<file path="config.mk">
export PLATFORM = ihp-sg13g2
export DESIGN_NAME = regfile_sequencer_flat
export DESIGN_NICKNAME = d
export VERILOG_FILES = /design/src/rtl/regfile_sequencer_if.sv /design/src/rtl/regfile_sequencer.sv /design/src/flat_wrapper.sv
export SDC_FILE = /design/constraint.sdc
export NUM_CORES = 1
export LEC_CHECK = 0
export BUFFER_PORTS_ARGS = -buffer_cell sg13g2_buf_2
export CELL_PAD_IN_SITES_DETAIL_PLACEMENT = 1
export CELL_PAD_IN_SITES_GLOBAL_PLACEMENT = 2
export CORE_MARGIN = 20
export CORE_UTILIZATION = 35
export DETAILED_ROUTE_END_ITERATION = 6
export PLACE_DENSITY = 0.81
export SLEW_MARGIN = 5
export SYNTH_ARGS = -nofsm -noshare
export SYNTH_HDL_FRONTEND = slang
export SYNTH_SLANG_ARGS = --single-unit
export TNS_END_PERCENT = 5
</file>
<file path="constraint.sdc">
create_clock -name i_clk -period 2.7 [get_ports i_clk]
set_clock_uncertainty 0.05 [all_clocks]
set_input_delay 0.27 -clock i_clk [delete_from_list [all_inputs] [get_ports i_clk]]
set_output_delay 0.27 -clock i_clk [all_outputs]
set_load 0.005 [all_outputs]
</file>
<file path="src/rtl/regfile_sequencer_if.sv">
// Host-side and register-file-side signals of the regfile sequencer.
// The master modport is the sequencer; the slave is the host plus register file.
interface regfile_sequencer_if #(
    parameter int DATA_W = 4,
    parameter int ADDR_W = 2
);
    logic                  start;
    logic                  mode;
    logic [0:DATA_W-1]     fill_data;
    logic [0:ADDR_W-1]     rw;
    logic [0:DATA_W-1]     dw;
    logic                  rg_we;
    logic [0:ADDR_W-1]     rs;
    logic [0:ADDR_W-1]     rt;
    logic [0:DATA_W-1]     crs;
    logic [0:DATA_W-1]     crt;
    logic [0:2*DATA_W-1]   out_data;
    logic                  out_valid;
    logic                  out_ready;
    logic                  busy;
    logic                  done;

    modport master (
        input  start, mode, fill_data,
        input  crs, crt, out_ready,
        output rw, dw, rg_we, rs, rt,
        output out_data, out_valid,
        output busy, done
    );

    modport slave (
        output start, mode, fill_data,
        output crs, crt, out_ready,
        input  rw, dw, rg_we, rs, rt,
        input  out_data, out_valid,
        input  busy, done
    );
endinterface

</file>
<file path="src/rtl/regfile_sequencer.sv">
// Bulk fill / dump sequencer for a small register file.
// Fill writes seed+idx to every register; dump streams register pairs.
module regfile_sequencer #(
    parameter int DATA_W = 4,
    parameter int ADDR_W = 2
) (
    input  logic i_clk,
    input  logic i_rst_n,
    regfile_sequencer_if.master io_bus
);
    typedef enum logic [2:0] {
        S_IDLE,
        S_FILL,
        S_DUMP_RD,
        S_DUMP_OUT,
        S_DONE
    } state_t;

    localparam logic [0:ADDR_W-1] LAST_IDX  = '1;
    localparam logic [0:ADDR_W-1] LAST_PAIR =
        LAST_IDX - ADDR_W'(1);

    state_t                r_state;
    logic [0:ADDR_W-1]     r_rw;
    logic [0:DATA_W-1]     r_dw;
    logic                  r_rg_we;
    logic [0:ADDR_W-1]     r_rs;
    logic [0:ADDR_W-1]     r_rt;
    logic [0:2*DATA_W-1]   r_out_data;
    logic                  r_out_valid;
    logic                  r_busy;
    logic                  r_done;
    logic                  w_hs;

    assign w_hs = r_out_valid & io_bus.out_ready;

    always_ff @(posedge i_clk or negedge i_rst_n) begin
        if (!i_rst_n) begin
            r_state     <= S_IDLE;
            r_rw        <= '0;
            r_dw        <= '0;
            r_rg_we     <= 1'b0;
            r_rs        <= '0;
            r_rt        <= '0;
            r_out_data  <= '0;
            r_out_valid <= 1'b0;
            r_busy      <= 1'b0;
            r_done      <= 1'b0;
        end else begin
            r_done <= 1'b0;
            unique case (r_state)
                S_IDLE: begin
                    if (io_bus.start) begin
                        r_busy <= 1'b1;
                        r_rw   <= '0;
                        r_dw   <= io_bus.fill_data;
                        r_rs   <= '0;
                        r_rt   <= ADDR_W'(1);
                        if (io_bus.mode) begin
                            r_state <= S_DUMP_RD;
                        end else begin
                            r_state <= S_FILL;
                            r_rg_we <= 1'b1;
                        end
                    end
                end
                // r_rw doubles as the fill index; r_dw wraps naturally
                S_FILL: begin
                    if (r_rw == LAST_IDX) begin
                        r_rg_we <= 1'b0;
                        r_busy  <= 1'b0;
                        r_done  <= 1'b1;
                        r_state <= S_DONE;
                    end else begin
                        r_rw <= r_rw + ADDR_W'(1);
                        r_dw <= r_dw + DATA_W'(1);
                    end
                end
                S_DUMP_RD: begin
                    r_out_data  <= {io_bus.crs, io_bus.crt};
                    r_out_valid <= 1'b1;
                    r_state     <= S_DUMP_OUT;
                end
                // r_rs holds 2k, so it also tells us the last pair
                S_DUMP_OUT: begin
                    if (w_hs) begin
                        r_out_valid <= 1'b0;
                        if (r_rs == LAST_PAIR) begin
                            r_busy  <= 1'b0;
                            r_done  <= 1'b1;
                            r_state <= S_DONE;
                        end else begin
                            r_rs    <= r_rs + ADDR_W'(2);
                            r_rt    <= r_rt + ADDR_W'(2);
                            r_state <= S_DUMP_RD;
                        end
                    end
                end
                S_DONE: begin
                    r_state <= S_IDLE;
                end
                default: begin
                    r_state <= S_IDLE;
                end
            endcase
        end
    end

    assign io_bus.rw        = r_rw;
    assign io_bus.dw        = r_dw;
    assign io_bus.rg_we     = r_rg_we;
    assign io_bus.rs        = r_rs;
    assign io_bus.rt        = r_rt;
    assign io_bus.out_data  = r_out_data;
    assign io_bus.out_valid = r_out_valid;
    assign io_bus.busy      = r_busy;
    assign io_bus.done      = r_done;
endmodule

</file>
<file path="src/flat_wrapper.sv">
// flat-port wrapper written by rule: the top's interface ports become plain ports
module regfile_sequencer_flat 
#(
    parameter int DATA_W = 4,
    parameter int ADDR_W = 2
)
  (i_clk, i_rst_n, io_bus_start, io_bus_mode, io_bus_fill_data, io_bus_crs, io_bus_crt, io_bus_out_ready, io_bus_rw, io_bus_dw, io_bus_rg_we, io_bus_rs, io_bus_rt, io_bus_out_data, io_bus_out_valid, io_bus_busy, io_bus_done);
  regfile_sequencer_if #(.DATA_W(DATA_W), .ADDR_W(ADDR_W)) io_bus_i ();
  input  logic i_clk;
  input  logic i_rst_n;
  input wire logic [$bits(io_bus_i.start)-1:0] io_bus_start;
  input wire logic [$bits(io_bus_i.mode)-1:0] io_bus_mode;
  input wire logic [$bits(io_bus_i.fill_data)-1:0] io_bus_fill_data;
  input wire logic [$bits(io_bus_i.crs)-1:0] io_bus_crs;
  input wire logic [$bits(io_bus_i.crt)-1:0] io_bus_crt;
  input wire logic [$bits(io_bus_i.out_ready)-1:0] io_bus_out_ready;
  output wire logic [$bits(io_bus_i.rw)-1:0] io_bus_rw;
  output wire logic [$bits(io_bus_i.dw)-1:0] io_bus_dw;
  output wire logic [$bits(io_bus_i.rg_we)-1:0] io_bus_rg_we;
  output wire logic [$bits(io_bus_i.rs)-1:0] io_bus_rs;
  output wire logic [$bits(io_bus_i.rt)-1:0] io_bus_rt;
  output wire logic [$bits(io_bus_i.out_data)-1:0] io_bus_out_data;
  output wire logic [$bits(io_bus_i.out_valid)-1:0] io_bus_out_valid;
  output wire logic [$bits(io_bus_i.busy)-1:0] io_bus_busy;
  output wire logic [$bits(io_bus_i.done)-1:0] io_bus_done;
  assign io_bus_i.start = io_bus_start;
  assign io_bus_i.mode = io_bus_mode;
  assign io_bus_i.fill_data = io_bus_fill_data;
  assign io_bus_i.crs = io_bus_crs;
  assign io_bus_i.crt = io_bus_crt;
  assign io_bus_i.out_ready = io_bus_out_ready;
  assign io_bus_rw = io_bus_i.rw;
  assign io_bus_dw = io_bus_i.dw;
  assign io_bus_rg_we = io_bus_i.rg_we;
  assign io_bus_rs = io_bus_i.rs;
  assign io_bus_rt = io_bus_i.rt;
  assign io_bus_out_data = io_bus_i.out_data;
  assign io_bus_out_valid = io_bus_i.out_valid;
  assign io_bus_busy = io_bus_i.busy;
  assign io_bus_done = io_bus_i.done;
  regfile_sequencer #(.DATA_W(DATA_W), .ADDR_W(ADDR_W)) u_core (.i_clk(i_clk), .i_rst_n(i_rst_n), .io_bus(io_bus_i));
endmodule
</file>
<file path="ihp-sg13g2_excerpts/config.mk">
# From ihp-sg13g2/config.mk (excerpt)
# The design's config.mk overrides what is set with ?=.
export DONT_USE_CELLS += \
sg13g2_lgcp_1 \
sg13g2_sighold \
sg13g2_slgcp_1 \
sg13g2_dfrbp_2
export IO_PLACER_V ?= Metal2
export IO_PLACER_H ?= Metal3
export MIN_ROUTING_LAYER    ?= Metal2
export MAX_ROUTING_LAYER    ?= Metal5
</file>
<file path="ihp-sg13g2_excerpts/tech.lef">
# From ihp-sg13g2/lef/sg13g2_tech.lef (excerpt)
LAYER Metal2
  TYPE ROUTING ;
  DIRECTION VERTICAL ;
  PITCH 0.48 ;
  WIDTH 0.20 ;
END Metal2
LAYER Metal3
  TYPE ROUTING ;
  DIRECTION HORIZONTAL ;
  PITCH 0.42 ;
  WIDTH 0.20 ;
END Metal3
LAYER Metal4
  TYPE ROUTING ;
  DIRECTION VERTICAL ;
  PITCH 0.48 ;
  WIDTH 0.20 ;
END Metal4
LAYER Metal5
  TYPE ROUTING ;
  DIRECTION HORIZONTAL ;
  PITCH 0.42 ;
  WIDTH 0.20 ;
END Metal5
# From ihp-sg13g2/lef/sg13g2_stdcell.lef (excerpt)
SITE CoreSite
  CLASS CORE ;
  SIZE 0.48 BY 3.78 ;
END CoreSite
</file>
<file path="ihp-sg13g2_excerpts/setRC.tcl">
# From ihp-sg13g2/setRC.tcl (excerpt)
# kohm/um and pF/um, for estimates until the routed wires are extracted.
set_layer_rc -layer Metal2 -resistance 2.53519E-03 -capacitance 1.69121E-04
set_layer_rc -layer Metal3 -resistance 1.54329E-03 -capacitance 1.82832E-04
set_layer_rc -layer Metal4 -resistance 6.31424E-04 -capacitance 1.66454E-04
set_layer_rc -layer Metal5 -resistance 6.84051E-04 -capacitance 8.57431E-05
set_wire_rc -signal -resistance 2.07259E-03 -capacitance 1.73072E-04
set_wire_rc -clock -resistance 2.48603E-03 -capacitance 1.44812E-04
</file>
<file path="ihp-sg13g2_excerpts/cells.lib">
/* An excerpt, not the whole library; the values are those that the flow read. It holds, for a
   selection of cell families, the type with the most instances after synthesis of the first run. It
   also covers part of the worst setup path after layout of the first run. Some of that path's arcs
   have their delay table, with only the index points near the path's slews and loads. Further
   tables are examples, with their first few index points only. Other cells, attributes and tables
   are omitted. */
/* ihp-sg13g2/lib/sg13g2_stdcell_typ_1p20V_25C.lib */
library (sg13g2_stdcell_typ_1p20V_25C) {
  delay_model : table_lookup;
  capacitive_load_unit (1,pf);
  leakage_power_unit : "1pW";
  time_unit : "1ns";
  voltage_unit : "1V";
  nom_temperature : 25;
  nom_voltage : 1.2;
  operating_conditions (sg13g2_stdcell_typ_1p20V_25C) {
    process : 1;
    temperature : 25;
    voltage : 1.2;
  }
  power_lut_template (POWER_7x7ds1) {
    variable_1 : input_transition_time;
    variable_2 : total_output_net_capacitance;
  }
  lu_table_template (TIMING_DELAY_7x7ds1) {
    variable_1 : input_net_transition;
    variable_2 : total_output_net_capacitance;
  }
  power_lut_template (passive_POWER_7x1ds1) {
    variable_1 : input_transition_time;
  }
  cell (sg13g2_and4_1) {
    area : 14.5152;
    pin (X) {
      direction : "output";
      function : "(A*B*C*D)";
      max_capacitance : 0.3;
      timing () {
        related_pin : "A";
        timing_sense : positive_unate;
        timing_type : combinational;
        cell_fall (TIMING_DELAY_7x7ds1) {
          index_1 ("0.0966, 0.174, 0.3294");
          index_2 ("0.001, 0.0234, 0.039");
          values ( \
            "0.0992837, 0.157571, 0.192563", \
            "0.12202, 0.182192, 0.217401", \
            "0.154092, 0.218794, 0.254021" \
          );
        }
      }
    }
    pin (A) {
      direction : "input";
      capacitance : 0.00236977;
    }
    pin (B) {
      direction : "input";
      capacitance : 0.00249579;
    }
    pin (C) {
      direction : "input";
      capacitance : 0.00249119;
    }
    pin (D) {
      direction : "input";
      capacitance : 0.00249915;
    }
  }
  cell (sg13g2_dfrbpq_1) {
    area : 48.9888;
    cell_leakage_power : 510.516;
    pin (Q) {
      direction : "output";
      function : "IQ";
      max_capacitance : 0.3;
      timing () {
        related_pin : "CLK";
        timing_sense : non_unate;
        timing_type : rising_edge;
        cell_rise (TIMING_DELAY_7x7ds1) {
          index_1 ("0.0186, 0.0966");
          index_2 ("0.0234, 0.039, 0.0648");
          values ( \
            "0.221556, 0.264872, 0.336742", \
            "0.259702, 0.303134, 0.374646" \
          );
        }
      }
    }
    pin (CLK) {
      direction : "input";
      capacitance : 0.00276968;
      internal_power () {
        rise_power (passive_POWER_7x1ds1) {
          index_1 ("0.0186, 0.0966, 0.174");
          values ( \
            "0.0110468, 0.0106605, 0.0106869" \
          );
        }
      }
    }
    pin (D) {
      direction : "input";
      capacitance : 0.00141962;
    }
    pin (RESET_B) {
      direction : "input";
      capacitance : 0.00508666;
    }
    ff (IQ,IQN) {
      clear : "RESET_B'";
      clocked_on : "CLK";
      next_state : "D";
    }
  }
  cell (sg13g2_nand2_1) {
    area : 7.2576;
    cell_leakage_power : 81.2456;
    pin (Y) {
      direction : "output";
      function : "!(A*B)";
      max_capacitance : 0.3;
      internal_power () {
        related_pin : "B";
        rise_power (POWER_7x7ds1) {
          index_1 ("0.0186, 0.0966");
          index_2 ("0.001, 0.0234");
          values ( \
            "0.00191815, 0.00206323", \
            "0.00176814, 0.00192937" \
          );
        }
      }
    }
    pin (A) {
      direction : "input";
      capacitance : 0.00288593;
    }
    pin (B) {
      direction : "input";
      capacitance : 0.00297812;
    }
  }
  cell (sg13g2_nand4_1) {
    area : 10.8864;
    pin (Y) {
      direction : "output";
      function : "!(A*B*C*D)";
      max_capacitance : 0.3;
      timing () {
        related_pin : "D";
        timing_sense : negative_unate;
        timing_type : combinational;
        cell_fall (TIMING_DELAY_7x7ds1) {
          index_1 ("0.0966, 0.174");
          index_2 ("0.0234, 0.039");
          values ( \
            "0.289985, 0.412895", \
            "0.313436, 0.436884" \
          );
        }
      }
    }
    pin (A) {
      direction : "input";
      capacitance : 0.00287103;
    }
    pin (B) {
      direction : "input";
      capacitance : 0.00301034;
    }
    pin (C) {
      direction : "input";
      capacitance : 0.00302907;
    }
    pin (D) {
      direction : "input";
      capacitance : 0.00299934;
    }
  }
  cell (sg13g2_nor2b_2) {
    area : 12.7008;
    pin (Y) {
      direction : "output";
      function : "!(A+!B_N)";
      max_capacitance : 0.6;
      timing () {
        related_pin : "B_N";
        timing_sense : positive_unate;
        timing_type : combinational;
        cell_rise (TIMING_DELAY_7x7ds1) {
          index_1 ("0.0186, 0.0966, 0.174");
          index_2 ("0.001, 0.0468");
          values ( \
            "0.0785573, 0.213982", \
            "0.116584, 0.252127", \
            "0.14183, 0.278166" \
          );
        }
      }
    }
    pin (A) {
      direction : "input";
      capacitance : 0.00567165;
    }
    pin (B_N) {
      direction : "input";
      capacitance : 0.00268047;
    }
  }
  cell (sg13g2_o21ai_1) {
    area : 9.072;
    cell_leakage_power : 126.64;
    pin (Y) {
      direction : "output";
      function : "!((A1+A2)*B1)";
      max_capacitance : 0.3;
    }
    pin (A1) {
      direction : "input";
      capacitance : 0.00337155;
    }
    pin (A2) {
      direction : "input";
      capacitance : 0.0033406;
    }
    pin (B1) {
      direction : "input";
      capacitance : 0.00320963;
    }
  }
  cell (sg13g2_or2_1) {
    area : 9.072;
    pin (X) {
      direction : "output";
      function : "(A+B)";
      max_capacitance : 0.3;
      timing () {
        related_pin : "B";
        timing_sense : positive_unate;
        timing_type : combinational;
        cell_fall (TIMING_DELAY_7x7ds1) {
          index_1 ("0.0186, 0.0966");
          index_2 ("0.001, 0.0234");
          values ( \
            "0.0860163, 0.150795", \
            "0.117977, 0.183621" \
          );
        }
      }
    }
    pin (A) {
      direction : "input";
      capacitance : 0.00246875;
    }
    pin (B) {
      direction : "input";
      capacitance : 0.00229712;
    }
  }
}
</file>
# Cells and area after synthesis of the first run, for the excerpt's cell types
# synth_cell_usage
cell,count,total_area_um2
dfrbpq_1,24,1175.7
nand2_1,13,94.3
o21ai_1,9,81.6
nand4_1,4,43.5
or2_1,3,27.2
and4_1,1,14.5
nor2b_2,1,12.7
types not in the excerpt (17),62,640.3
all cells,117,2090.0

# Worst setup path after layout of the first run, arc by arc
# Loads are pin plus wire capacitance. Wire resistance can move a delay away from a plain table lookup.
# layout_launch
path_kind,register to register
launch_clk_at_ns,0.1902
# layout_path_arcs
cell,pins,edges,input_wire_delay_ns,in_slew_ns,output_load_pF,cell_delay_ns
dfrbpq_1,CLK -> Q,rise -> rise,0.0000,0.0450,0.0266,0.2433
nor2b_2,B_N -> Y,rise -> rise,0.0002,0.1139,0.0331,0.2172
nand4_1,D -> Y,rise -> fall,0.0003,0.1615,0.0258,0.3282
and4_1,A -> X,fall -> fall,0.0004,0.3090,0.0082,0.1706
or2_1,B -> X,fall -> fall,0.0001,0.0446,0.0025,0.1010
# layout_path_end
t_arrival_ns,1.2515
required_time_ns,2.7292
path_slack_ns,1.4777

==> out/results.ini, run 1 <==
[global_routing]
use_metal4_pct = 0
grt_max_degree = 9
antenna_found_initial = 0
first_global_vias = 1087
top_usage_layer = Metal2
grt_pass1_wl_um = 7030
metal3_usage_pct = 7.68
grt_overflow_total = 0
grt_use_metal2_pct = 11.4
track_usage_pct = 4.65

[clock_tree]
root_buffer = buf_4
clock_latency_ns = 0.19
htreeDepth = 2
cts-buffers-inserted = 5
cts_buffer_depth = 2
cts_resized = 0
cts_hold_buf = 0
clk_pin_slew_worst_paths_ns = 0.04
clock-sinks = 24
cts_setup_buffers = 0
cts_tree = done

[outcome]
status = completed

[die]
nWellTaps = 0
initial_core_util_pct = 37.9
die_w_um = 117
design.core.area_um2 = 5520
num_io_pins = 39
die_area_um2 = 13800
die_height_um = 117
rows = 19

[timing]
layout_setup_ws_ns = 1.48
setup_tns_ns = 0
slew_violations = 0
drv_fanout = 0
rsz0062_at_grt = no
final.min_clock_period_ns = 1.22
setup_viol = 0
max_slew_margin_pct = 87.7
worst_slew_pin_slew_ns = 0.309
period_share_pct = 45.3
fmax_mhz = 818
hold_viol = 0

[cells_and_area]
n_fill_cell = 387
register_area_um2 = 1180
area_growth_syn_to_layout_pct = 20.3
antenna_cells = 0
drive_gt1_share_pct = 27.2
multiInputGateArea_um2 = 835
postLayoutCellArea_um2 = 2510
nets = 181

[setup_path]
slowest_delay_ns = 0.33
cp-start-kind = flip-flop
cp_top_family = simple AND/OR/NAND/NOR gates
cp.required_ns = 2.73
worstSetupPathType = reg -> reg
path_buf_inv = 0
r2r_slack_ns = 1.48
cp-end-kind = flip-flop
arrival_ns = 1.25
crit_fanout = 8
crit_chain = nor2b_2, nand4_1, and4_1, or2_1
cpMaxStageDelayCell = nand4_1

[synthesis]
syn_nets = 134
synth_cell_types = 24
synthesis.area_um2 = 2090
ys.flop_type = dfrbpq_1
syn_inst = 117
syn-mean-instance-area_um2 = 17.9
ys_ff_latch = 24
ys_seq_area_share_pct = 56.3
yosys_warnings = 1

[route]
detail-route-antenna-nets = 0
drc_errors = 0
num_vias = 966
first_pass_iters = 4
drt-wirelength-per-cell_um = 27.6
routed_via_density = 5.96
drt_iter0_drc = 49
drt-total-wl_um = 4480

[power]
p_per_area_nw_per_um2 = 541
vdd_drop_max_mv = 3.68
seqPwrFrac_pct = 57.5
p_int_w = 0.000987
swShare_pct = 27.4
clkPwrFrac_pct = 10.4
leakage_nw = 187
p_sw_w = 0.000372
pwr-share-comb_pct = 32.1

[placement]
dp_slack_ns = 1.50
hpwl_um = 3640
gp_congestion = 0.524
io_buffers = 37
place_area_um2 = 2440

[min_path]
hold_path.class = in -> reg

[job]
cap_violations = 0

## state kept, by name (all words and copies together), names as in the netlist
name / flops
u_core.io_bus.dw: 4
u_core.io_bus.out_valid: 1
u_core.io_bus.rt: 2
u_core.io_bus.rs: 1
u_core.io_bus.done: 1
u_core.io_bus.out_data: 8
u_core.io_bus.rw: 2
u_core.io_bus.rg_we: 1
u_core.r_state: 3
u_core.io_bus.busy: 1
## cell usage after synthesis, drive strengths merged (3+ instances only)
| master | number | share of area [%] |
|---|---|---|
| nand3 | 6 | 2.6 |
| nand4 | 4 | 2.1 |
| mux2 | 8 | 6.9 |
| or2 | 3 | 1.3 |
| inv | 7 | 1.8 |
| dfrbpq | 24 | 56 |
| and2 | 4 | 1.7 |
| o21ai | 9 | 3.9 |
| a22oi | 6 | 3.1 |
| nor2b | 3 | 1.5 |
| nand2 | 13 | 4.5 |
| nor2 | 7 | 2.4 |
| nand2b | 3 | 1.3 |
| buf | 4 | 1.6 |
| a21oi | 6 | 2.6 |
## stage by stage
stage          total power [W]  hold WS (ns)  std cells  utilization [%]
3_3_place_gp           0.00122         0.231        157             44.3
3_5_place_dp           0.00123         0.244        157             44.3
6_report               0.00136         0.219        162             45.6
5_1_grt                0.00145         0.206        162             45.6
4_1_cts                0.00138         0.212        162             45.6
2_1_floorplan          0.00103         0.220        117                -
## worst reg2reg max path, stage by stage, from the launching register on
cell and delay [ns]:
dfrbpq_1 0.24, nor2b_2 0.22, nand4_1 0.33, and4_1 0.17, or2_1 0.10
## metal layers
| metal | up-vias | wire length [um] | share of wire [%] |
|---|---|---|---|
| Metal1 | 520 | - | - |
| Metal3 | 4 | 2050 | 46 |
| Metal5 | - | 0 | 0 |
| Metal4 | 0 | 15 | 0.33 |
| Metal2 | 442 | 2410 | 54 |
## cells in the final DEF (no fill, tap or decap)
cell type and count:
buf_2 37, dfrbpq_1 24, nand2_1 13, o21ai_1 9, mux2_1 8, inv_1 7
nor2_1 7, buf_1 7, nand3_1 6, a22oi_1 6, a21oi_1 6, buf_4 5
nand4_1 4, and2_1 4, nand2b_1 3, or2_1 3, a221oi_1 2, and3_1 2
nor2b_1 2, nand3b_1 2, nor2b_2 1, nor3_2 1, and4_1 1, a21o_1 1
tielo 1
## kinds of logic (layout without fill, tap and decap cells)
family / count (synthesis) / count (layout) / share of synthesized area, %
simple gates: 49 / 49 / 21.4
compound gates: 24 / 24 / 11.6
flops: 24 / 24 / 56.3
buf+inv: 11 / 56 / 3.47
mux: 8 / 8 / 6.95
other cells: 1 / 1 / 0.347
## power by group through the flow
stage,Sequential (W),Combinational (W),Clock [W]
6_report,0.000782,0.000436,0.000142
5_1_grt,0.000798,0.000491,0.000159
4_1_cts,0.000783,0.000448,0.000150
3_5_place_dp,0.000788,0.000446,0
3_3_place_gp,0.000784,0.000435,0
2_1_floorplan,0.000768,0.000264,0
## layout make-up
class / instances / area share [%]
multi-input combinational: 81 / 33.2
inverter: 7 / 1.52
sequential: 24 / 46.8
clock buffer: 5 / 2.89
tie: 1 / 0.289
timing repair buffer: 44 / 15.4
## final timing paths
kind / start / endpoint / depth (start not counted)
worst max register to register: u_core.r_state[0] / u_core.io_bus.rt[1] / 4
worst min register to register: u_core.io_bus.rg_we / u_core.io_bus.rg_we / 2
min in group asynchronous: i_rst_n / u_core.io_bus.rw[1] / 1
worst min-delay path: io_bus_crt[0] / u_core.io_bus.out_data[7] / 2
max in group asynchronous: i_rst_n / u_core.io_bus.out_data[4] / 3
worst max-delay path: u_core.r_state[0] / u_core.io_bus.rt[1] / 4
Power figures use the tool's default switching activity.
==> run 2, diff against run 1 <==
--- a/config.mk
+++ b/config.mk
@@ -9,9 +9,9 @@
 export CELL_PAD_IN_SITES_DETAIL_PLACEMENT = 1
 export CELL_PAD_IN_SITES_GLOBAL_PLACEMENT = 2
 export CORE_MARGIN = 20
-export CORE_UTILIZATION = 35
+export CORE_UTILIZATION = 33
 export DETAILED_ROUTE_END_ITERATION = 6
-export PLACE_DENSITY = 0.81
+export PLACE_DENSITY = 0.77
 export SLEW_MARGIN = 5
 export SYNTH_ARGS = -nofsm -noshare
 export SYNTH_HDL_FRONTEND = slang
==> constraint.sdc (replaced) <==
create_clock -name i_clk -period 1.15 [get_ports i_clk]
set_clock_uncertainty 0.05 [all_clocks]
set_input_delay 0.115 -clock i_clk [delete_from_list [all_inputs] [get_ports i_clk]]
set_output_delay 0.115 -clock i_clk [all_outputs]
set_load 0.005 [all_outputs]
==> out/results.ini, run 2 (synthesis gave the netlist of run 1 again) <==
[setup_path]
crit_chain = buf_1, nor2_1, a221oi_1, buf_1, nand2_1, o21ai_1
reg2reg_from = u_core.r_state[0]
arrival_ns = 1.09
worstSetupPathType = reg -> reg
crit_fanout = 7
cp.required_ns = 1.16
r2r_end = u_core.io_bus.rg_we
cp-start-kind = flip-flop
rr_worst_depth = 6
r2r_slack_ns = 0.07
crit_top_cell = buf_1
slowest_delay_ns = 0.24
cpMaxStageDelayCell = dfrbpq_1
cp-end-kind = flip-flop

[job]
cap_violations = 0

[route]
detail-route-antenna-nets = 0
metal3WireLength_um = 2200
drt_iter0_drc = 28
num_vias = 1002
metal2Wirelength_um = 2300
drc_errors = 0
routed_via_density = 5.86
first_pass_iters = 4
drt-wirelength-per-cell_um = 26.5
route.metal4.wl_um = 36
drt-total-wl_um = 4530

[global_routing]
grt_overflow_total = 0
grt_max_degree = 9
first_global_vias = 1125
grt_pass1_wl_um = 7090
antenna_found_initial = 0
track_usage_pct = 4.59

[clock_tree]
root_buffer = buf_4
clock-sinks = 24
clk_pin_slew_worst_paths_ns = 0.05
cts_tree = done
htreeDepth = 2
cts-buffers-inserted = 5
clock_latency_ns = 0.19
cts_buffer_depth = 2
cts_hold_buf = 0

[timing]
setup_viol = 0
period_share_pct = 93.8
drv_fanout = 0
setup_tns_ns = 0
worst_slew_pin_slew_ns = 0.242
fmax_mhz = 927
hold_viol = 0
final.min_clock_period_ns = 1.08
max_slew_margin_pct = 90.3
rsz0062_at_grt = yes
slew_violations = 0

[min_path]
hold_path.class = in -> async

[die]
design.core.area_um2 = 5990
die_w_um = 120
initial_core_util_pct = 34.9
nWellTaps = 0
die_height_um = 120
die_area_um2 = 14300
rows = 20
num_io_pins = 39

[placement]
io_buffers = 37
place_area_um2 = 2520
hpwl_um = 3670
gp_congestion = 0.505

[cells_and_area]
antenna_cells = 0
largest_reg_flops = 8
drive_gt1_share_pct = 26.9
final_cell_mix = 38 x buf_2, 24 x dfrbpq_1, 14 x buf_1, 13 x nand2_1, 9 x o21ai_1
nets = 190
final_common_cell = buf_2
area_growth_syn_to_layout_pct = 24.3
postLayoutCellArea_um2 = 2600

[power]
vdd_drop_max_mv = 4.66
leakage_nw = 208
p_per_area_nw_per_um2 = 1260

[outcome]
status = completed

[run 2: cell types whose count changed in the layout (fill, tap and decap cells not counted)]
cell	delta
buf_1	+7
buf_2	+1
buf_8	+1
[run 2: through the flow]
stage	std cells	total power [W]	setup WS (ns)	utilization, %	hold WS, ns
2_1_floorplan	117	0.00242	0.158	-	0.162
3_3_place_gp	165	0.00292	0.120	42.1	0.226
3_5_place_dp	165	0.00295	0.0653	42.1	0.242
4_1_cts	170	0.00330	0.0503	43.3	0.0492
5_1_grt	171	0.00348	-0.0250	43.4	0.0416
6_report	171	0.00327	0.0715	43.4	0.0536
[run 2: layout make-up]
class                           instances  area, um2
Tie cell                                1       7.26
Inverter                                7       38.1
Sequential cell                        24       1180
Clock buffer                            5       72.6
Timing Repair Buffer                   53        470
Fill cell                             432       3390
Multi-Input combinational cell         81        835
[run 2: worst max-delay path, delay by kind of cell (launching register included)]
family | cells | cell delay, ns
compound gates | 2 | 0.28
buf+inv | 2 | 0.26
flops | 1 | 0.24
simple gates | 2 | 0.12
[run 2: repair_timing]
| action | CTS | global route |
|---|---|---|
| setup endpoints to repair | 0 | 6 |
| setup buffers | 0 | 1 |
| endpoints found under the hold margin | 0 | 0 |
| gates resized for setup | 0 | 0 |
[run 2: layer usage]
metal,GRT usage (%),share of wire (%),vias to the layer above
Metal5,0,0,-
Metal4,0,0.79,0
Metal3,7.92,49,8
Metal2,10.8,51,454
Metal1,-,-,540
[run 2: report_power, final]
group	total (W)	internal, W	switching, W
Clock	0.000339	0.000160	0.000178
Sequential	0.00182	0.00163	0.000192
Combinational	0.00111	0.000582	0.000525
[run 2: how the worst max path moves through the flow]
stage / startpoint / to / slack, ns / depth (start not counted)
4_1_cts: u_core.r_state[0] / u_core.io_bus.rt[0] / 0.05 / 5
3_5_place_dp: u_core.r_state[0] / u_core.io_bus.rt[0] / 0.07 / 5
2_1_floorplan: u_core.r_state[0] / u_core.io_bus.rt[1] / 0.16 / 4
5_1_grt: u_core.r_state[0] / u_core.io_bus.rg_we / -0.02 / 6
6_report: u_core.r_state[0] / u_core.io_bus.rg_we / 0.07 / 6
3_3_place_gp: u_core.r_state[0] / u_core.io_bus.rt[1] / 0.12 / 5
==> run 3, diff against run 2 <==
--- a/config.mk
+++ b/config.mk
@@ -11,7 +11,7 @@
 export CORE_MARGIN = 20
 export CORE_UTILIZATION = 33
 export DETAILED_ROUTE_END_ITERATION = 6
-export PLACE_DENSITY = 0.77
+export PLACE_DENSITY = 0.89
 export SLEW_MARGIN = 5
 export SYNTH_ARGS = -nofsm -noshare
 export SYNTH_HDL_FRONTEND = slang
==> out/results.ini, run 3 (synthesis gave the netlist of run 1 again) <==
[outcome]
status = completed

[route]
drc_errors = 0
drt-wirelength-per-cell_um = 26.9
detail-route-antenna-nets = 0
drt_iter0_drc = 46
first_pass_iters = 4
routed_via_density = 5.93
num_vias = 996
drt-total-wl_um = 4530

[die]
num_io_pins = 39
rows = 20
nWellTaps = 0
die_w_um = 120
die_height_um = 120
die_area_um2 = 14300
design.core.area_um2 = 5990
initial_core_util_pct = 34.9

[cells_and_area]
largest_reg_flops = 8
final_cell_mix = 38 x buf_2, 22 x dfrbpq_1, 13 x nand2_1, 11 x buf_1, 9 x o21ai_1
final_common_cell = buf_2
area_growth_syn_to_layout_pct = 23.0
n_fill_cell = 441
nets = 187
layoutNonFillerInstCount = 168
antenna_cells = 0
drive_gt1_share_pct = 28.6

[clock_tree]
clock-sinks = 24
cts_buffer_depth = 2
htreeDepth = 2
clock_latency_ns = 0.19
cts_setup_buffers = 0
cts_hold_buf = 0
clk_pin_slew_worst_paths_ns = 0.05
cts_resized = 0
root_buffer = buf_4
cts_tree = done
cts-buffers-inserted = 5

[timing]
drv_fanout = 0
setup_viol = 0
worst_slew_pin_slew_ns = 0.243
rsz0062_at_grt = yes
setup_tns_ns = 0
max_slew_margin_pct = 90.3
hold_viol = 0
fmax_mhz = 926
final.min_clock_period_ns = 1.08
layout_setup_ws_ns = 0.0700
whs_ns = 0.0605
slew_violations = 0
period_share_pct = 93.9

[placement]
dpl.cell_count = 163
io_buffers = 37
dp_slack_ns = 0.0299
hpwl_um = 3660
gp_congestion = 0.488

[setup_path]
startpoint = u_core.r_state[0]
cp-end-kind = flip-flop
cp-start-kind = flip-flop
crit_fanout = 8
arrival_ns = 1.10
reg2reg_from = u_core.r_state[0]
cp.required_ns = 1.17
worstSetupPathType = reg -> reg

[power]
swShare_pct = 27.5
p_per_area_nw_per_um2 = 1260
p_sw_w = 0.000893
clkPwrFrac_pct = 10.5
pwr-share-comb_pct = 32.8
vdd_drop_max_mv = 10.1
seqPwrFrac_pct = 56.7
p_int_w = 0.00236
leakage_nw = 208

[global_routing]
grt_overflow_total = 0
grt_max_degree = 9
grt_pass1_wl_um = 6980
antenna_found_initial = 0
track_usage_pct = 4.47
first_global_vias = 1041

[min_path]
hold_path.class = in -> reg
hp-start = io_bus_crs[2]

[job]
cap_violations = 0

-- run 3: final timing paths --
path	end	slack (ns)	cells after the start
setup / recovery	u_core.io_bus.dw[0]	0.07	5
hold / removal	u_core.io_bus.out_data[1]	0.06	2
setup reg to reg	u_core.io_bus.dw[0]	0.07	5
hold reg to reg	u_core.io_bus.rg_we	0.24	2
max in group asynchronous	u_core.io_bus.done	0.64	2
min in group asynchronous	u_core.io_bus.dw[2]	0.10	1
-- run 3: power groups by stage --
stage / registers (W) / logic, W / clock network [W]
after detailed placement: 0.00186 / 0.00107 / 0
final: 0.00184 / 0.00107 / 0.000341
after global routing: 0.00188 / 0.00119 / 0.000379
after floorplan: 0.00180 / 0.000620 / 0
after CTS: 0.00184 / 0.00109 / 0.000351
after global placement: 0.00183 / 0.00105 / 0
-- run 3: final cells by class --
cell class	count	area, um2	share of cell area (%)
Timing Repair Buffer	50	439	17.1
Tie cell	1	7.26	0.282
Clock buffer	5	72.6	2.82
Sequential cell	24	1180	45.9
Multi-Input combinational cell	81	835	32.5
Inverter	7	38.1	1.48
-- run 3: per-stage QoR --
stage                     util, %  power, W  cell area, um2
final                        42.9   0.00325            2570
after global routing         42.9   0.00345            2570
after CTS                    42.8   0.00328            2570
after detailed placement     41.6   0.00293            2490
after global placement       41.6   0.00288            2490
after floorplan                 -   0.00242            2090
-- run 3: critical path: stages (launching register included) --
cell	delay (ns)
dfrbpq_2	0.24
nor2b_2	0.17
buf_1	0.14
and2_1	0.17
o21ai_1	0.10
a22oi_1	0.09
-- run 3: layer usage --
layer / part of all wire [%] / wire, um / vias up / GRT usage (%)
Metal5: 0 / 0 / - / 0
Metal4: 0.49 / 22 / 0 / 0
Metal3: 41 / 1840 / 6 / 6.43
Metal2: 59 / 2670 / 459 / 12.2
Metal1: - / - / 531 / -
